The PDK used here is ASAP7 with modified .lib files: the timing, capacitance and power values were changed, while the .lef, .gds and wire RC files are unchanged. All results below are for the modified .lib, and differ from what the original PDK gives.

<file path="src/rtl/est_pipe_input_arbiter.sv">
// Entry arbiter for the established-flow receive pipe. Picks between the issue
// stage and the FSM reinject queue and feeds one registered valid/ready output stage.
module est_pipe_input_arbiter #(
    parameter int REINJECT_BURST_MAX = 4,
    parameter int BURST_CNT_W        = 4,
    parameter int STAT_W             = 32,
    parameter int FLOWID_W           = 12,
    parameter int TCP_HDR_W          = 160,
    parameter int PAYLOAD_ENTRY_W    = 16,
    parameter int REINJECT_W         = TCP_HDR_W + FLOWID_W + 1 + PAYLOAD_ENTRY_W
) (
    input  logic                       clk,
    input  logic                       rst_n,

    input  logic                       issue_merger_est_hdr_val,
    input  logic [TCP_HDR_W-1:0]       issue_merger_est_tcp_hdr,
    input  logic [FLOWID_W-1:0]        issue_merger_est_flowid,
    input  logic                       issue_merger_est_payload_val,
    input  logic [PAYLOAD_ENTRY_W-1:0] issue_merger_est_payload_entry,
    output logic                       merger_issue_est_pipe_rdy,

    output logic                       merger_fsm_reinject_q_deq_req_val,
    input  logic [REINJECT_W-1:0]      fsm_reinject_q_merger_deq_resp_data,
    input  logic                       fsm_reinject_q_merger_empty,

    output logic                       est_hdr_val,
    output logic [TCP_HDR_W-1:0]       est_tcp_hdr,
    output logic [FLOWID_W-1:0]        est_flowid,
    output logic                       est_payload_val,
    output logic [PAYLOAD_ENTRY_W-1:0] est_payload_entry,
    input  logic                       est_pipe_rdy,

    output logic [STAT_W-1:0]          reinject_grant_cnt,
    output logic [STAT_W-1:0]          issue_grant_cnt,
    output logic [BURST_CNT_W-1:0]     burst_cnt
);

    // Handshake: a transfer happens on a rising edge where the producer's valid
    // and the consumer's ready are both high; ready never looks at valid.
    localparam logic [BURST_CNT_W-1:0] BURST_MAX = BURST_CNT_W'(REINJECT_BURST_MAX);

    // Reinject entry layout, MSB first: {tcp_hdr, flowid, payload_val, payload_entry}.
    logic [TCP_HDR_W-1:0]       r_tcp_hdr;
    logic [FLOWID_W-1:0]        r_flowid;
    logic                       r_payload_val;
    logic [PAYLOAD_ENTRY_W-1:0] r_payload_entry;

    assign {r_tcp_hdr, r_flowid, r_payload_val, r_payload_entry} =
        fsm_reinject_q_merger_deq_resp_data;

    logic load_en;
    logic req_r;
    logic req_i;
    logic force_issue;
    logic grant_r;
    logic grant_i;

    assign load_en     = ~est_hdr_val | est_pipe_rdy;
    assign req_r       = ~fsm_reinject_q_merger_empty;
    assign req_i       = issue_merger_est_hdr_val;
    assign force_issue = (burst_cnt == BURST_MAX);

    assign grant_r = load_en & req_r & ~(req_i & force_issue);
    assign grant_i = load_en & req_i & ~(req_r & ~force_issue);

    assign merger_fsm_reinject_q_deq_req_val = grant_r;
    // Issue ready is built from queue state only, so the issue stage may derive
    // its valid from it without forming a loop.
    assign merger_issue_est_pipe_rdy = load_en & (~req_r | force_issue);

    always_ff @(posedge clk or negedge rst_n) begin
        if (!rst_n) begin
            est_hdr_val <= 1'b0;
        end else if (load_en) begin
            est_hdr_val <= grant_r | grant_i;
        end
    end

    always_ff @(posedge clk or negedge rst_n) begin
        if (!rst_n) begin
            est_tcp_hdr       <= '0;
            est_flowid        <= '0;
            est_payload_val   <= 1'b0;
            est_payload_entry <= '0;
        end else if (grant_r) begin
            est_tcp_hdr       <= r_tcp_hdr;
            est_flowid        <= r_flowid;
            est_payload_val   <= r_payload_val;
            est_payload_entry <= r_payload_entry;
        end else if (grant_i) begin
            est_tcp_hdr       <= issue_merger_est_tcp_hdr;
            est_flowid        <= issue_merger_est_flowid;
            est_payload_val   <= issue_merger_est_payload_val;
            est_payload_entry <= issue_merger_est_payload_entry;
        end
    end

    // A streak only counts while issue is actually waiting behind it.
    always_ff @(posedge clk or negedge rst_n) begin
        if (!rst_n) begin
            burst_cnt <= '0;
        end else if (grant_i) begin
            burst_cnt <= '0;
        end else if (grant_r) begin
            if (req_i) begin
                if (burst_cnt != BURST_MAX) begin
                    burst_cnt <= burst_cnt + BURST_CNT_W'(1);
                end
            end else begin
                burst_cnt <= '0;
            end
        end
    end

    always_ff @(posedge clk or negedge rst_n) begin
        if (!rst_n) begin
            reinject_grant_cnt <= '0;
            issue_grant_cnt    <= '0;
        end else begin
            if (grant_r) begin
                reinject_grant_cnt <= reinject_grant_cnt + STAT_W'(1);
            end
            if (grant_i) begin
                issue_grant_cnt <= issue_grant_cnt + STAT_W'(1);
            end
        end
    end

endmodule
</file>
<file path="config.mk">
export PLATFORM = asap7
export DESIGN_NAME = est_pipe_input_arbiter
export DESIGN_NICKNAME = d
export VERILOG_FILES = /design/src/rtl/est_pipe_input_arbiter.sv
export SDC_FILE = /design/constraint.sdc
export NUM_CORES = 1
export LEC_CHECK = 0
export ABC_CLOCK_PERIOD_IN_PS = 360
export BC_NLDM_LIB_FILES = /design/modified/asap7sc7p5t_AO_RVT_FF_nldm_211120.lib /design/modified/asap7sc7p5t_INVBUF_RVT_FF_nldm_220122.lib /design/modified/asap7sc7p5t_OA_RVT_FF_nldm_211120.lib /design/modified/asap7sc7p5t_SIMPLE_RVT_FF_nldm_211120.lib /design/modified/asap7sc7p5t_SEQ_RVT_FF_nldm_220123.lib
export BUFFER_PORTS_ARGS = -buffer_cell BUFx2_ASAP7_75t_R
export CELL_PAD_IN_SITES_DETAIL_PLACEMENT = 1
export CELL_PAD_IN_SITES_GLOBAL_PLACEMENT = 2
export CORE_ASPECT_RATIO = 0.9
export CORE_UTILIZATION = 34
export CORNER = BC
export DETAILED_ROUTE_END_ITERATION = 8
export GPL_TIMING_DRIVEN = 0
export PLACE_DENSITY = 0.88
export SYNTH_ARGS = -nofsm -noshare
export SYNTH_HDL_FRONTEND = slang
export SYNTH_SLANG_ARGS = --single-unit
</file>
<file path="constraint.sdc">
# times in ps, capacitances in fF
create_clock -name clk -period 360 [get_ports clk]
set_input_delay 72 -clock clk [delete_from_list [all_inputs] [get_ports clk]]
set_output_delay 72 -clock clk [all_outputs]
set_load 1 [all_outputs]
</file>
<file path="asap7_excerpts/config.mk">
# Some lines of asap7/config.mk
# The design's config.mk overrides what is set with ?=.
export DONT_USE_CELLS          = *x1p*_ASAP7* *xp*_ASAP7*
export DONT_USE_CELLS          += SDF* ICG*
export PLACE_DENSITY ?= 0.60
export MIN_ROUTING_LAYER       ?= M2
export MIN_CLK_ROUTING_LAYER   ?= M4
export MAX_ROUTING_LAYER       ?= M7
</file>
<file path="asap7_excerpts/tech.lef">
# Some lines of asap7/lef/asap7_tech_1x_201209.lef
LAYER M1
  TYPE ROUTING ;
  DIRECTION VERTICAL ;
  PITCH 0.036 ;
  WIDTH 0.018 ;
END M1
LAYER M2
  TYPE ROUTING ;
  DIRECTION HORIZONTAL ;
  WIDTH 0.018 ;
  PITCH 0.045 0.036 ;
END M2
LAYER M3
  TYPE ROUTING ;
  DIRECTION VERTICAL ;
  PITCH 0.036 ;
  WIDTH 0.018 ;
END M3
LAYER M4
  TYPE ROUTING ;
  DIRECTION HORIZONTAL ;
  PITCH 0.048 ;
  WIDTH 0.024 ;
END M4
LAYER M5
  TYPE ROUTING ;
  DIRECTION VERTICAL ;
  PITCH 0.048 ;
  WIDTH 0.024 ;
END M5
LAYER M6
  TYPE ROUTING ;
  DIRECTION HORIZONTAL ;
  PITCH 0.064 ;
  WIDTH 0.032 ;
END M6
LAYER M7
  TYPE ROUTING ;
  DIRECTION VERTICAL ;
  PITCH 0.064 ;
  WIDTH 0.032 ;
  TYPE ROUTING ;
  DIRECTION VERTICAL ;
END M7
# Some lines of asap7/lef/asap7sc7p5t_28_R_1x_220121a.lef
SITE asap7sc7p5t
  CLASS CORE ;
  SIZE 0.054 BY 0.270 ;
END asap7sc7p5t
</file>
<file path="asap7_excerpts/setRC.tcl">
# Some lines of asap7/setRC.tcl
# kohm/um and fF/um, for estimates until the routed wires are extracted.
set_layer_rc -layer M2 -resistance 4.62311E-02 -capacitance 1.84542E-01
set_layer_rc -layer M3 -resistance 3.63251E-02 -capacitance 1.53955E-01
set_layer_rc -layer M4 -resistance 2.03083E-02 -capacitance 1.89434E-01
set_layer_rc -layer M5 -resistance 1.93005E-02 -capacitance 1.71593E-01
set_layer_rc -layer M6 -resistance 1.18619E-02 -capacitance 1.76146E-01
set_layer_rc -layer M7 -resistance 1.25311E-02 -capacitance 1.47030E-01
set_wire_rc -signal -resistance 3.23151E-02 -capacitance 1.73323E-01
set_wire_rc -clock -resistance 5.13971E-02 -capacitance 1.44549E-01
</file>
<file path="asap7_excerpts/modified/cells.lib">
/* modified .lib (not the original values) */
/* An excerpt, not the whole library; the values are the modified ones that the flow read. Cells:
   for some kinds of gate, the type with the most total area after synthesis (run 1). Some cells of
   the worst setup path after synthesis (run 1) are included. Some of that path's arcs have their
   delay table, with only the index points near the path's slews and loads. Further tables are
   examples, with their first few index points only. Units and nominal conditions, the same in each
   file, are given once. Everything else is left out. */
/* /design/modified/asap7sc7p5t_AO_RVT_FF_nldm_211120.lib (modified) */
library (asap7sc7p5t_AO_RVT_FF_nldm_211120) {
  delay_model : table_lookup;
  capacitive_load_unit (1,ff);
  leakage_power_unit : "1pW";
  time_unit : "1ps";
  voltage_unit : "1V";
  nom_voltage : 0.77;
  lu_table_template (delay_template_7x7_x1) {
    variable_1 : input_net_transition;
    variable_2 : total_output_net_capacitance;
  }
  power_lut_template (power_template_7x7_x1) {
    variable_1 : input_transition_time;
    variable_2 : total_output_net_capacitance;
  }
  cell (AOI22x1_ASAP7_75t_R) {
    area : 0.1458;
    leakage_power () {
      value : 55.2164;
    }
    pin (Y) {
      direction : output;
      function : "(!A1 * !B1) + (!A1 * !B2) + (!A2 * !B1) + (!A2 * !B2)";
      timing () {
        related_pin : "A1";
        timing_sense : negative_unate;
        timing_type : combinational;
        cell_rise (delay_template_7x7_x1) {
          index_1 ("5, 10, 20");
          index_2 ("0.72, 1.44");
          values ( \
            "9.02556, 10.9418", \
            "10.57, 12.4769", \
            "13.3725, 15.5966" \
          );
        }
      }
      internal_power () {
        related_pin : "B2";
        when : "(!A1 * !A2 * B1)";
        rise_power (power_template_7x7_x1) {
          index_1 ("5, 10, 20");
          index_2 ("0.72, 1.44");
          values ( \
            "0.833308, 0.843894", \
            "0.81659, 0.827478", \
            "0.805768, 0.811268" \
          );
        }
      }
    }
    pin (A1) {
      direction : input;
      capacitance : 0.875204;
      rise_capacitance : 0.875204;
      fall_capacitance : 0.862802;
    }
    pin (A2) {
      direction : input;
      capacitance : 0.974521;
      rise_capacitance : 0.974521;
      fall_capacitance : 0.974207;
    }
    pin (B1) {
      direction : input;
      capacitance : 0.805329;
      rise_capacitance : 0.804796;
      fall_capacitance : 0.805329;
    }
    pin (B2) {
      direction : input;
      capacitance : 0.911449;
      rise_capacitance : 0.900784;
      fall_capacitance : 0.911449;
    }
  }
}
/* /design/modified/asap7sc7p5t_INVBUF_RVT_FF_nldm_220122.lib (modified) */
library (asap7sc7p5t_INVBUF_RVT_FF_nldm_211120) {
  lu_table_template (delay_template_7x7_x1) {
    variable_1 : input_net_transition;
    variable_2 : total_output_net_capacitance;
  }
  cell (BUFx2_ASAP7_75t_R) {
    area : 0.0729;
    leakage_power () {
      value : 69.5829;
    }
    pin (Y) {
      direction : output;
      function : "A";
    }
    pin (A) {
      direction : input;
      capacitance : 0.542419;
      rise_capacitance : 0.542419;
      fall_capacitance : 0.542104;
    }
  }
  cell (BUFx3_ASAP7_75t_R) {
    area : 0.08748;
    pin (Y) {
      direction : output;
      function : "A";
      timing () {
        related_pin : "A";
        timing_sense : positive_unate;
        timing_type : combinational;
        cell_fall (delay_template_7x7_x1) {
          index_1 ("5, 10, 20");
          index_2 ("5.76, 11.52");
          values ( \
            "21.4527, 27.6897", \
            "23.5435, 29.783", \
            "27.5548, 33.8109" \
          );
        }
      }
    }
    pin (A) {
      direction : input;
      capacitance : 0.651902;
      rise_capacitance : 0.651764;
      fall_capacitance : 0.651902;
    }
  }
  cell (INVx1_ASAP7_75t_R) {
    area : 0.04374;
    leakage_power () {
      value : 14.025;
    }
    pin (Y) {
      direction : output;
      function : "!A";
    }
    pin (A) {
      direction : input;
      capacitance : 0.50595;
      rise_capacitance : 0.505922;
      fall_capacitance : 0.50595;
    }
  }
  cell (INVx2_ASAP7_75t_R) {
    area : 0.05832;
    pin (Y) {
      direction : output;
      function : "!A";
      timing () {
        related_pin : "A";
        timing_sense : negative_unate;
        timing_type : combinational;
        cell_fall (delay_template_7x7_x1) {
          index_1 ("10, 20, 40");
          index_2 ("1.44, 2.88");
          values ( \
            "7.15379, 9.85633", \
            "8.99564, 12.6024", \
            "11.2892, 16.1636" \
          );
        }
      }
    }
    pin (A) {
      direction : input;
      capacitance : 0.977133;
      rise_capacitance : 0.976423;
      fall_capacitance : 0.977133;
    }
  }
}
/* /design/modified/asap7sc7p5t_OA_RVT_FF_nldm_211120.lib (modified) */
library (asap7sc7p5t_OA_RVT_FF_nldm_211120) {
  lu_table_template (delay_template_7x7_x1) {
    variable_1 : input_net_transition;
    variable_2 : total_output_net_capacitance;
  }
  cell (OAI21x1_ASAP7_75t_R) {
    area : 0.11664;
    leakage_power () {
      value : 51.2818;
    }
    pin (Y) {
      direction : output;
      function : "(!A1 * !A2) + (!B)";
      timing () {
        related_pin : "A1";
        timing_sense : negative_unate;
        timing_type : combinational;
        cell_rise (delay_template_7x7_x1) {
          index_1 ("5, 10, 20");
          index_2 ("0.72, 1.44, 2.88");
          values ( \
            "9.60637, 12.0205, 16.6912", \
            "11.5032, 13.8794, 18.5645", \
            "14.6688, 17.6079, 22.6264" \
          );
        }
      }
    }
    pin (A1) {
      direction : input;
      capacitance : 1.15247;
      rise_capacitance : 1.15247;
      fall_capacitance : 1.13918;
    }
    pin (A2) {
      direction : input;
      capacitance : 1.0034;
      rise_capacitance : 1.00218;
      fall_capacitance : 1.0034;
    }
    pin (B) {
      direction : input;
      capacitance : 1.28237;
      rise_capacitance : 1.28179;
      fall_capacitance : 1.28237;
    }
  }
}
/* /design/modified/asap7sc7p5t_SIMPLE_RVT_FF_nldm_211120.lib (modified) */
library (asap7sc7p5t_SIMPLE_RVT_FF_nldm_250407) {
  lu_table_template (delay_template_7x7) {
    variable_1 : input_net_transition;
    variable_2 : total_output_net_capacitance;
  }
  power_lut_template (power_template_7x7) {
    variable_1 : input_transition_time;
    variable_2 : total_output_net_capacitance;
  }
  cell (AND5x2_ASAP7_75t_R) {
    area : 0.2916;
    cell_leakage_power : 93.4323;
    leakage_power () {
      value : 93.4323;
    }
    pin (Y) {
      direction : output;
      function : "(A * B * C * D * E)";
      timing () {
        related_pin : "E";
        timing_sense : positive_unate;
        timing_type : combinational;
        cell_rise (delay_template_7x7) {
          index_1 ("5, 10");
          index_2 ("5.76, 11.52");
          values ( \
            "39.1313, 49.0358", \
            "40.0222, 49.9305" \
          );
        }
      }
    }
    pin (A) {
      direction : input;
      capacitance : 0.782374;
      rise_capacitance : 0.779962;
      fall_capacitance : 0.782374;
    }
    pin (B) {
      direction : input;
      capacitance : 0.747792;
      rise_capacitance : 0.747792;
      fall_capacitance : 0.725465;
    }
    pin (C) {
      direction : input;
      capacitance : 0.770681;
      rise_capacitance : 0.770681;
      fall_capacitance : 0.748159;
    }
    pin (D) {
      direction : input;
      capacitance : 0.746705;
      rise_capacitance : 0.746705;
      fall_capacitance : 0.72162;
    }
    pin (E) {
      direction : input;
      capacitance : 0.738266;
      rise_capacitance : 0.738266;
      fall_capacitance : 0.713154;
    }
  }
  cell (NAND2x1_ASAP7_75t_R) {
    area : 0.08748;
    cell_leakage_power : 32.13;
    leakage_power () {
      value : 32.13;
    }
    pin (Y) {
      direction : output;
      function : "(!A) + (!B)";
      timing () {
        related_pin : "A";
        timing_sense : negative_unate;
        timing_type : combinational;
        cell_rise (delay_template_7x7) {
          index_1 ("5, 10, 20");
          index_2 ("0.72, 1.44");
          values ( \
            "6.66925, 8.39119", \
            "8.07882, 9.81105", \
            "10.5731, 12.6342" \
          );
        }
      }
      internal_power () {
        related_pin : "B";
        rise_power (power_template_7x7) {
          index_1 ("5, 10, 20");
          index_2 ("0.72, 1.44, 2.88");
          values ( \
            "0.375538, 0.410585, 0.442652", \
            "0.342513, 0.37292, 0.408287", \
            "0.330838, 0.349028, 0.373432" \
          );
        }
      }
    }
    pin (A) {
      direction : input;
      capacitance : 0.809235;
      rise_capacitance : 0.809235;
      fall_capacitance : 0.783983;
    }
    pin (B) {
      direction : input;
      capacitance : 0.810412;
      rise_capacitance : 0.809205;
      fall_capacitance : 0.810412;
    }
  }
  cell (NOR2x1_ASAP7_75t_R) {
    area : 0.08748;
    cell_leakage_power : 34.4047;
    leakage_power () {
      value : 34.4047;
    }
    pin (Y) {
      direction : output;
      function : "(!A * !B)";
      timing () {
        related_pin : "A";
        timing_sense : negative_unate;
        timing_type : combinational;
        cell_rise (delay_template_7x7) {
          index_1 ("5, 10, 20");
          index_2 ("0.72, 1.44, 2.88");
          values ( \
            "7.41358, 9.47765, 13.5147", \
            "8.74522, 10.8752, 14.9324", \
            "10.4608, 13.0003, 17.5085" \
          );
        }
      }
    }
    pin (A) {
      direction : input;
      capacitance : 0.860658;
      rise_capacitance : 0.831673;
      fall_capacitance : 0.860658;
    }
    pin (B) {
      direction : input;
      capacitance : 0.87231;
      rise_capacitance : 0.87231;
      fall_capacitance : 0.870762;
    }
  }
  cell (OR2x2_ASAP7_75t_R) {
    area : 0.08748;
    pin (Y) {
      direction : output;
      function : "(A) + (B)";
      timing () {
        related_pin : "A";
        timing_sense : positive_unate;
        timing_type : combinational;
        cell_rise (delay_template_7x7) {
          index_1 ("10, 20, 40, 80");
          index_2 ("1.44, 2.88");
          values ( \
            "15.686, 18.0117", \
            "18.598, 20.9237", \
            "22.8178, 25.1895", \
            "28.4503, 30.9482" \
          );
        }
      }
    }
    pin (A) {
      direction : input;
      capacitance : 0.545413;
      rise_capacitance : 0.533435;
      fall_capacitance : 0.545413;
    }
    pin (B) {
      direction : input;
      capacitance : 0.54344;
      rise_capacitance : 0.54344;
      fall_capacitance : 0.542897;
    }
  }
  cell (OR4x1_ASAP7_75t_R) {
    area : 0.10206;
    cell_leakage_power : 48.486;
    leakage_power () {
      value : 48.486;
    }
    pin (Y) {
      direction : output;
      function : "(A) + (B) + (C) + (D)";
    }
    pin (A) {
      direction : input;
      capacitance : 0.624084;
      rise_capacitance : 0.624084;
      fall_capacitance : 0.622611;
    }
    pin (B) {
      direction : input;
      capacitance : 0.582963;
      rise_capacitance : 0.572037;
      fall_capacitance : 0.582963;
    }
    pin (C) {
      direction : input;
      capacitance : 0.581717;
      rise_capacitance : 0.569683;
      fall_capacitance : 0.581717;
    }
    pin (D) {
      direction : input;
      capacitance : 0.598921;
      rise_capacitance : 0.585836;
      fall_capacitance : 0.598921;
    }
  }
  cell (TIEHIx1_ASAP7_75t_R) {
    area : 0.04374;
    cell_leakage_power : 0.354587;
    leakage_power () {
      value : 0.354587;
    }
    pin (H) {
      direction : output;
      function : "1";
    }
  }
  cell (XNOR2x2_ASAP7_75t_R) {
    area : 0.16038;
    cell_leakage_power : 100.337;
    leakage_power () {
      value : 100.337;
    }
    pin (Y) {
      direction : output;
      function : "(A * B) + (!A * !B)";
      timing () {
        related_pin : "A";
        timing_sense : non_unate;
        timing_type : combinational;
        cell_rise (delay_template_7x7) {
          index_1 ("5, 10");
          index_2 ("1.44, 2.88, 5.76");
          values ( \
            "29.2368, 32.4338, 38.1736", \
            "30.8659, 34.0705, 39.8046" \
          );
        }
      }
    }
    pin (A) {
      direction : input;
      capacitance : 0.952371;
      rise_capacitance : 0.94673;
      fall_capacitance : 0.952371;
    }
    pin (B) {
      direction : input;
      capacitance : 0.892619;
      rise_capacitance : 0.892619;
      fall_capacitance : 0.808031;
    }
  }
}
/* /design/modified/asap7sc7p5t_SEQ_RVT_FF_nldm_220123.lib (modified) */
library (asap7sc7p5t_SEQ_RVT_FF_nldm_220123) {
  lu_table_template (delay_template_7x7) {
    variable_1 : input_net_transition;
    variable_2 : total_output_net_capacitance;
  }
  power_lut_template (passive_power_template_7x1) {
    variable_1 : input_transition_time;
  }
  cell (DFFASRHQNx1_ASAP7_75t_R) {
    area : 0.37908;
    leakage_power () {
      value : 97.2422;
    }
    pin (QN) {
      direction : output;
      function : "IQN";
      timing () {
        related_pin : "CLK";
        timing_sense : non_unate;
        timing_type : rising_edge;
        cell_rise (delay_template_7x7) {
          index_1 ("5, 10, 20");
          index_2 ("0.72, 1.44, 2.88");
          values ( \
            "30.6634, 33.5949, 38.4335", \
            "31.921, 34.8608, 39.7017", \
            "34.1684, 37.1086, 41.9491" \
          );
        }
      }
    }
    pin (CLK) {
      direction : input;
      capacitance : 0.337112;
      rise_capacitance : 0.337112;
      fall_capacitance : 0.336982;
      internal_power () {
        when : "(!D * !RESETN * !SETN * !QN)";
        rise_power (passive_power_template_7x1) {
          index_1 ("5, 10");
          values ( \
            "0.36795, 0.362626" \
          );
        }
      }
    }
    pin (D) {
      direction : input;
      capacitance : 0.417697;
      rise_capacitance : 0.417697;
      fall_capacitance : 0.415742;
    }
    pin (RESETN) {
      direction : input;
      capacitance : 0.537949;
      rise_capacitance : 0.537949;
      fall_capacitance : 0.536203;
    }
    pin (SETN) {
      direction : input;
      capacitance : 0.780188;
      rise_capacitance : 0.778614;
      fall_capacitance : 0.780188;
    }
    ff (IQN,IQNN) {
      clear : "!SETN";
      clocked_on : "CLK";
      next_state : "!D";
      preset : "!RESETN";
    }
  }
}
</file>
# results with the modified .lib
# [Use of the excerpt's cells after synthesis (run 1)]
[synth_cell_usage] cell="DFFASRHQNx1" count=258 area_um2=97.803
[synth_cell_usage] cell="AOI22x1" count=189 area_um2=27.556
[synth_cell_usage] cell="NAND2x1" count=193 area_um2=16.884
[synth_cell_usage] cell="INVx1" count=259 area_um2=11.329
[synth_cell_usage] cell="XNOR2x2" count=50 area_um2=8.019
[synth_cell_usage] cell="BUFx2" count=66 area_um2=4.811
[synth_cell_usage] cell="OR4x1" count=35 area_um2=3.572
[synth_cell_usage] cell="BUFx3" count=21 area_um2=1.837
[synth_cell_usage] cell="NOR2x1" count=11 area_um2=0.962
[synth_cell_usage] cell="OR2x2" count=10 area_um2=0.875
[synth_cell_usage] cell="OAI21x1" count=3 area_um2=0.350
[synth_cell_usage] cell="AND5x2" count=1 area_um2=0.292
[synth_cell_usage] cell="INVx2" count=1 area_um2=0.058
[synth_cell_usage] cell="TIEHIx1" count=1 area_um2=0.044
[synth_cell_usage] cell="other types (16)" count=274 area_um2=31.566
[synth_cell_usage] cell="all cells" count=1372 area_um2=205.957

# [Cell delays on the worst setup path before layout (run 1)]
# OpenSTA, ideal clock, no wires.
[synth_path_start] kind="input-to-output" input_arrival_ps=72.0
[synth_arcs] cell="AND5x2" pins="E -> Y" edge_in_out="rise -> rise" input_slew_ps=0.0 fanout=10 output_load_fF=5.78 cell_delay_ps=38.3
[synth_arcs] cell="OR2x2" pins="A -> Y" edge_in_out="rise -> rise" input_slew_ps=27.3 fanout=4 output_load_fF=2.66 cell_delay_ps=22.1
[synth_arcs] cell="INVx2" pins="A -> Y" edge_in_out="rise -> fall" input_slew_ps=11.6 fanout=4 output_load_fF=2.39 cell_delay_ps=9.3
[synth_arcs] cell="BUFx3" pins="A -> Y" edge_in_out="fall -> fall" input_slew_ps=11.1 fanout=10 output_load_fF=6.44 cell_delay_ps=24.7
[synth_arcs] cell="BUFx3" pins="A -> Y" edge_in_out="fall -> fall" input_slew_ps=18.0 fanout=10 output_load_fF=8.16 cell_delay_ps=29.4
[synth_path_end] t_arrival_ps=195.8 required_time_ps=288.0 slack_ps=92.2

# results with the modified .lib
==> reports/metrics.csv, run 1 <==
stage,metric,value,unit
clocking,clkTransAtPathRegs,20,ps
sta,max_clock_freq,2910,MHz
layout,drive_above_1_share,0.372,
yosys,synth_area_per_cell,0.150,sq um
global_routing,grt_start_max_net_pins,97,
sta,hold_viol_final,0,
layout,syn_to_final_growth,35.9,%
power,peakVddDrop,0.00379,V
sta,setup_viol,0,
yosys,syn_inst,1372,
floorplanning,initial_utilization,0.343,
worst_hold_path,min_path_type,input port to flip-flop,
setup_path,rr_startpoint,burst_cnt[1]$_DFFE_PN0P_,
layout,final_nets,2708,
setup_path,setup.worst_path.end,merger_fsm_reinject_q_deq_req_val,
floorplanning,io_pins,643,
sta,period_minus_slack,344,ps
sta,rsz0062_at_grt,false,
setup_path,crit_arrival,272,ps
global_routing,grt_pass1_wl,10200,um
routing,num_vias,17313,
setup_path,worstReg2RegEnd,est_tcp_hdr[24]$_DFFE_PN0P_,
sta,slew_violations,0,
clocking,clockRootBuffer,BUFx8,
setup_path,crit_required,288,ps
yosys,ys_seq_elements,258,
placement,place_area,271,sq um
sta,max_slew_margin,0.394,
power,powerDensity,11700,nW/um^2
global_routing,grt_pass1_vias,16929,
yosys,yosysWarnings,1,
routing,ant_nets,0,
global_routing,gr-usage-all-layers,0.116,
floorplanning,core-area,601,sq um
clocking,cts_sinks,258,
layout,instances_no_fill,2549,
placement,port_buffers,642,
clocking,cts_tree,built,
setup_path,reg2regPathDepth,8,
sta,hold_ws,4.39,ps
routing,dr.first_iter.drc_count,345,
clocking,numCtsBuffers,15,
clocking,htreeDepth,1,
sta,min_period_over_period,0.955,
layout,insertedDiodeCount,0,
power,cellLeakagePower,78.5,nW
floorplanning,dieArea,708,sq um
clocking,insertion_delay,82,ps
setup_path,regToRegSetupSlack,107,ps
placement,place_inst,2489,
placement,gp_congestion,0.579,
sta,tightest_slew,194,ps
routing,routed_wl,7060,um
yosys,post_synth_num_cell_types,30,
floorplanning,die_w,27.9,um
setup_path,critPathKind,flip-flop to primary output,
run,cap_violations,0,
run_status,status,"finished, final reports clean",
floorplanning,die_h,25.3,um
yosys,yosysSeqAreaShare,0.475,
setup_path,critPathLaunchType,flip-flop,
routing,post_drt_via_cell_ratio,6.79,
sta,tns,0,ps
setup_path,crit_start,burst_cnt[1]$_DFFE_PN0P_,
global_routing,grt-ovfl-total,0,
power,finalPower,3.28,mW
clocking,clk_path_buf_depth,3,
placement,hpwlAfterDp,5690,um
layout,fin_area,280,sq um
routing,wl_per_cell,2.77,um
setup_path,crit_path_max_fanout,19,
yosys,synthesis.area,206,sq um
floorplanning,row_count,86,
routing,dr.pass1.iters,4,
sta,skew,4.99,ps
routing,drc,0,
setup_path,endpoint_kind,primary output,
## metal layers
metal	wire length, um	up-vias	track usage
M1	-	6164	-
M2	2340	9450	0.234
M3	3020	1256	0.208
M4	1050	435	0.0755
M5	652	8	0.0596
M6	0	0	0
M7	0	-	0
## placed cells by master (no fill, tap or decap), types with 20 or more instances in the layout
cell / n
AOI21x1: 190
AOI22x1: 189
BUFx2: 742
BUFx3: 20
DFFASRHQNx1: 258
INVx1: 260
NAND2x1: 193
OR3x1: 32
OR4x1: 35
TIEHIx1: 258
XNOR2x2: 50
## repair_timing
action,CTS,global route
setup buffers,1,0
endpoints found under the hold margin,17,21
resized for setup,3,1
pin swaps,0,1
hold buffers,13,22
setup endpoints to repair,1,1
## worst max-delay path, stage by stage, from the launching register on
cell         delay [ps]
DFFASRHQNx1          47
AND5x2               47
OR2x6                25
INVx2                13
BUFx12f              24
BUFx2                25
## worst min-delay path by stage
stage / start / depth (start not counted) / slack (ps) / endpoint
6_report: fsm_reinject_q_merger_deq_resp_data[80] / 3 / 4 / est_tcp_hdr[51]$_DFFE_PN0P_
5_1_grt: fsm_reinject_q_merger_deq_resp_data[69] / 3 / 0.05 / est_tcp_hdr[40]$_DFFE_PN0P_
4_1_cts: issue_merger_est_tcp_hdr[124] / 3 / 0.007 / est_tcp_hdr[124]$_DFFE_PN0P_
3_5_place_dp: est_tcp_hdr[94]$_DFFE_PN0P_ / 1 / 31 / est_tcp_hdr[94]$_DFFE_PN0P_
3_3_place_gp: est_tcp_hdr[21]$_DFFE_PN0P_ / 1 / 30 / est_tcp_hdr[21]$_DFFE_PN0P_
2_1_floorplan: est_flowid[0]$_DFFE_PN0P_ / 1 / 29 / est_flowid[0]$_DFFE_PN0P_
## flip-flops by register name, summed over array words and instances (netlist names)
name and count:
est_payload_val 1, issue_grant_cnt 32, burst_cnt 4, est_tcp_hdr 160, reinject_grant_cnt 32, est_payload_entry 16
est_flowid 12, est_hdr_val 1
## synthesized netlist by cell type
master | count | area share
OR5x1 | 17 | 0.0096
AOI22x1 | 189 | 0.13
OA31x2 | 1 | 0.0011
OR3x1 | 32 | 0.014
DFFASRHQNx1 | 258 | 0.47
AND5x1 | 1 | 0.00057
OAI21x1 | 3 | 0.0017
AO22x1 | 1 | 0.00064
AO21x1 | 4 | 0.0017
TIEHIx1 | 1 | 0.00021
OR5x2 | 1 | 0.00064
OR3x2 | 2 | 0.00099
INVx1 | 259 | 0.055
OR4x2 | 4 | 0.0023
OR4x1 | 35 | 0.017
BUFx2 | 66 | 0.023
INVx3 | 1 | 0.00035
AND2x2 | 3 | 0.0013
OAI22x1 | 1 | 0.00071
NAND2x1 | 193 | 0.082
BUFx3 | 21 | 0.0089
OR3x4 | 3 | 0.0019
AND5x2 | 1 | 0.0014
INVx2 | 1 | 0.00028
XNOR2x2 | 50 | 0.039
AOI21x1 | 190 | 0.11
OR2x2 | 10 | 0.0042
XNOR2x1 | 11 | 0.0093
OA21x2 | 2 | 0.00099
NOR2x1 | 11 | 0.0047
## layout make-up
type / instances / area (sq um)
Multi-Input combinational cell: 765 / 90.1
Buffer: 86 / 6.74
Clock buffer: 24 / 6.01
Tie cell: 258 / 11.3
Inverter: 261 / 11.5
Tap cell: 216 / 6.30
Clock inverter: 1 / 0.0437
Fill cell: 4083 / 321
Sequential cell: 258 / 97.8
Timing Repair Buffer: 680 / 50.2
## through the flow
| stage | util | worst slack, ps |
|---|---|---|
| finish | 0.466 | 16.1 |
| global route | 0.466 | 3.69 |
| CTS | 0.463 | 2.03 |
| detailed placement | 0.451 | 9.47 |
| global placement | 0.450 | -68.1 |
| floorplan | - | 92.2 |
## logic make-up after synthesis
family	count (synthesis)	synth area share
compound gates	391	0.248
buf+inv	348	0.0879
xor+xnor	61	0.0483
flops	258	0.475
simple gates	313	0.141
other cells	1	0.000212
## report_power, final
group	internal [mW]	leakage (nW)	switching [mW]	total [mW]
combinational	0.591	58.1	0.459	1.05
sequential	1.25	15.7	0.127	1.38
clock	0.531	4.72	0.313	0.844
total	2.38	78.5	0.900	3.28
No activity file was read; power rests on OpenSTA's default activity.
==> run 2: changes to the inputs <==
--- a/config.mk
+++ b/config.mk
@@ -5,9 +5,11 @@
 export SDC_FILE = /design/constraint.sdc
 export NUM_CORES = 1
 export LEC_CHECK = 0
+export ABC_AREA = 1
 export ABC_CLOCK_PERIOD_IN_PS = 360
 export BC_NLDM_LIB_FILES = /design/modified/asap7sc7p5t_AO_RVT_FF_nldm_211120.lib /design/modified/asap7sc7p5t_INVBUF_RVT_FF_nldm_220122.lib /design/modified/asap7sc7p5t_OA_RVT_FF_nldm_211120.lib /design/modified/asap7sc7p5t_SIMPLE_RVT_FF_nldm_211120.lib /design/modified/asap7sc7p5t_SEQ_RVT_FF_nldm_220123.lib
 export BUFFER_PORTS_ARGS = -buffer_cell BUFx2_ASAP7_75t_R
+export CAP_MARGIN = 0
 export CELL_PAD_IN_SITES_DETAIL_PLACEMENT = 1
 export CELL_PAD_IN_SITES_GLOBAL_PLACEMENT = 2
 export CORE_ASPECT_RATIO = 0.9
# results with the modified .lib
==> reports/metrics.csv, run 2 <==
stage,metric,value,unit,change
layout,largest_register,est_tcp_hdr,,unchanged
clocking,htreeDepth,1,,unchanged
sta,max_slew_margin,0.384,,was 0.394
routing,dr.pass1.iters,4,,unchanged
sta,tightest_slew,197,ps,was 194 ps
yosys,synth_area_per_cell,0.122,sq um,was 0.150 sq um
yosys,synth_common_cells,"480 x INVx1, 383 x NAND2x1, 334 x NOR2x1, 258 x DFFASRHQNx1, 210 x AOI21x1",,"was 259 x INVx1, 258 x DFFASRHQNx1, 193 x NAND2x1, 190 x AOI21x1, 189 x AOI22x1"
clocking,numCtsBuffers,16,,was 15
floorplanning,die_h,27.7,um,was 25.3 um
floorplanning,core-area,722,sq um,was 601 sq um
clocking,insertion_delay,86,ps,was 82 ps
layout,drive_above_1_share,0.280,,was 0.372
power,peakVddDrop,0.00396,V,was 0.00379 V
clocking,cts_sinks,258,,unchanged
routing,wl_per_cell,2.45,um,was 2.77 um
power,internal_power,3.05,mW,was 2.38 mW
floorplanning,initial_utilization,0.344,,was 0.343
yosys,ys.flop_type,DFFASRHQNx1,,unchanged
sta,setup_slack,22.9,ps,was 16.1 ps
floorplanning,io_pins,643,,unchanged
layout,insertedDiodeCount,0,,unchanged
yosys,yosysWarnings,1,,unchanged
run_status,status,"finished, final reports clean",,unchanged
yosys,syn_inst,2036,,was 1372
worst_hold_path,min_path_cells,3,,unchanged
layout,final_nets,3389,,was 2708
global_routing,grt_pass1_wl,11700,um,was 10200 um
placement,gp_congestion,0.627,,was 0.579
sta,hold_viol_final,0,,unchanged
placement,place_inst,3173,,was 2489
yosys,post-synth-top-count-cell,INVx1,,unchanged
power,clock_power_share,0.187,,was 0.258
layout,seqCellArea,97.8,sq um,unchanged
layout,top_regs,"est_tcp_hdr (160), issue_grant_cnt (32), reinject_grant_cnt (32)",,unchanged
setup_path,crit_arrival,265,ps,was 272 ps
global_routing,grt_pass1_vias,20043,,was 16929
sta,setup_viol,0,,unchanged
sta,skew,6.37,ps,was 4.99 ps
placement,dpl_worst_slack,20.9,ps,was 9.47 ps
yosys,synthArstFlopShare,1.00,,unchanged
routing,post_drt_via_cell_ratio,6.21,,was 6.79
yosys,post_synth_num_cell_types,23,,was 30
yosys,yosys-top-cells-area,"DFFASRHQNx1 39%, NAND2x1 13%, NOR2x1 12%, AOI21x1 9.9%, OAI21x1 8.9%",,"was DFFASRHQNx1 47%, AOI22x1 13%, AOI21x1 11%, NAND2x1 8.2%, INVx1 5.5%"
worst_hold_path,min_path_type,input port to flip-flop,,unchanged
setup_path,endpoint_kind,primary output,,unchanged
yosys,synth-adder-area-share,0,,unchanged
yosys,synth_compound_area_frac,0.195,,was 0.248
global_routing,grt_start_max_net_pins,98,,was 97
clocking,cts_tree,built,,unchanged
yosys,yosysSeqAreaShare,0.393,,was 0.475
yosys,synthSimpleGateAreaFrac,0.283,,was 0.141
clocking,postCtsSetupBuffers,0,,was 1
layout,layout.cells.most_common_list,"717 x BUFx2, 480 x INVx1, 383 x NAND2x1",,"was 742 x BUFx2, 260 x INVx1, 258 x DFFASRHQNx1, 258 x TIEHIx1, 193 x NAND2x1"
global_routing,gr-usage-all-layers,0.112,,was 0.116
clocking,clk_path_buf_depth,3,,unchanged
yosys,synth_top_area_frac,0.393,,was 0.475
layout,largest_reg_flops,160,,unchanged
sta,rsz0062_at_grt,false,,unchanged
floorplanning,die_w,30.5,um,was 27.9 um
global_routing,grt-ovfl-total,0,,unchanged
floorplanning,row_count,94,,was 86
layout,instances_no_fill,3252,,was 2549
setup_path,critPathKind,flip-flop to primary output,,unchanged
placement,port_buffers,642,,unchanged
power,combPwrFrac,0.443,,was 0.321
layout,syn_to_final_growth,30.5,%,was 35.9%
power,powerDensity,14100,nW/um^2,was 11700 nW/um^2
layout,fillers,5171,,was 4083
run,cap_violations,0,,unchanged
yosys,ys_seq_elements,258,,unchanged
setup_path,reg2regPathDepth,10,,was 8
routing,dr.first_iter.drc_count,295,,was 345
setup_path,crit_path_max_fanout,19,,unchanged
yosys,synth.largest_area_cell,DFFASRHQNx1,,unchanged
sta,min_period_over_period,0.936,,was 0.955
routing,drc,0,,unchanged
sta,period_minus_slack,337,ps,was 344 ps
routing,routed_wl,7950,um,was 7060 um
routing,num_vias,20188,,was 17313
floorplanning,dieArea,843,sq um,was 708 sq um
power,cellLeakagePower,94.2,nW,was 78.5 nW
placement,hpwlAfterDp,6570,um,was 5690 um
layout,multi_input_area,121,sq um,was 90.1 sq um
sta,slew_violations,0,,unchanged
yosys,synthesis.area,249,sq um,was 206 sq um
routing,ant_nets,0,,unchanged
yosys,synth_xor_area_frac,0.0103,,was 0.0483
clocking,clkTransAtPathRegs,19,ps,was 20 ps
power,netSwitchingFraction,0.333,,was 0.275
sta,max_clock_freq,2970,MHz,was 2910 MHz
setup_path,crit_required,288,ps,about the same
clocking,clockRootBuffer,BUFx8,,unchanged
power,power_frac_seq,0.371,,was 0.422
layout,mostFrequentLayoutCell,BUFx2,,unchanged
power,p_switching,1.53,mW,was 0.900 mW
yosys,synth_comb_area_leader,simple AND/OR/NAND/NOR gates,,was compound AO/OA/AOI/OAI gates
setup_path,critPathLaunchType,flip-flop,,unchanged
[run 2: through the flow]
step	power, mW	hold slack (ps)	TNS (ps)	instance area (sq um)	utilization
5_1_grt	4.76	0.165	0	324	0.449
3_5_place_dp	3.76	33.7	0	314	0.435
4_1_cts	4.62	0.0261	0	324	0.449
6_report	4.58	4.73	0	324	0.449
3_3_place_gp	3.75	33.4	-11333	314	0.434
2_1_floorplan	3.01	31.9	0	260	-
[run 2: kinds of logic after synthesis]
family                 Yosys count
AO/OA/AOI/OAI                  417
XOR/XNOR                        16
buffers and inverters          575
flip-flops                     258
other                            1
AND/OR/NAND/NOR                769
[run 2: timing repair]
item | 4_1_cts | 5_1_grt
endpoints found under the hold margin | 67 | 2
hold buffers | 50 | 2
endpoints found under the setup margin | 1 | 1
gates resized for setup | 0 | 1
cloned | 0 | 0
[run 2: worst paths after layout]
check / startpoint / end / slack (ps)
setup / recovery: est_hdr_val$_DFFE_PN0P_ / merger_fsm_reinject_q_deq_req_val / 23
hold / removal: issue_merger_est_tcp_hdr[92] / est_tcp_hdr[92]$_DFFE_PN0P_ / 5
setup reg to reg: est_hdr_val$_DFFE_PN0P_ / est_tcp_hdr[126]$_DFFE_PN0P_ / 116
hold reg to reg: reinject_grant_cnt[2]$_DFFE_PN0P_ / reinject_grant_cnt[2]$_DFFE_PN0P_ / 34
max in group asynchronous: rst_n / est_tcp_hdr[72]$_DFFE_PN0P_ / 192
min in group asynchronous: rst_n / est_tcp_hdr[153]$_DFFE_PN0P_ / 10
[run 2: worst max-delay path, stage by stage (launching register included)]
cell         delay [ps]
DFFASRHQNx1          37
NOR2x1               16
INVx2                18
NAND2x1              10
AOI21x1              13
BUFx3                39
BUFx2                33
[run 2: layout make-up]
| type | count | share of cell area |
|---|---|---|
| inverters | 484 | 0.0655 |
| repair buffers | 696 | 0.158 |
| multi-input cells | 1202 | 0.374 |
| clock buffers | 20 | 0.0169 |
| tie cells | 258 | 0.0348 |
| plain buffers | 90 | 0.0246 |
| clock inverters | 8 | 0.00315 |
| flip-flops and latches | 258 | 0.301 |
| well taps | 236 | 0.0212 |
[run 2: metal layers]
layer	vias up	part of all wire	wire, um	track usage
M1	7687	-	-	-
M2	10852	0.36	2860	0.238
M3	1181	0.45	3590	0.218
M4	460	0.11	856	0.0468
M5	8	0.081	647	0.0469
M6	0	0	0	0
M7	-	0	0	0
[run 2: power by group through the flow]
stage	Sequential, mW	Clock [mW]	Combinational [mW]
6_report	1.70	0.854	2.03
5_1_grt	1.71	0.901	2.15
4_1_cts	1.70	0.869	2.05
3_5_place_dp	1.73	0	2.03
3_3_place_gp	1.74	0	2.01
2_1_floorplan	1.71	0	1.30
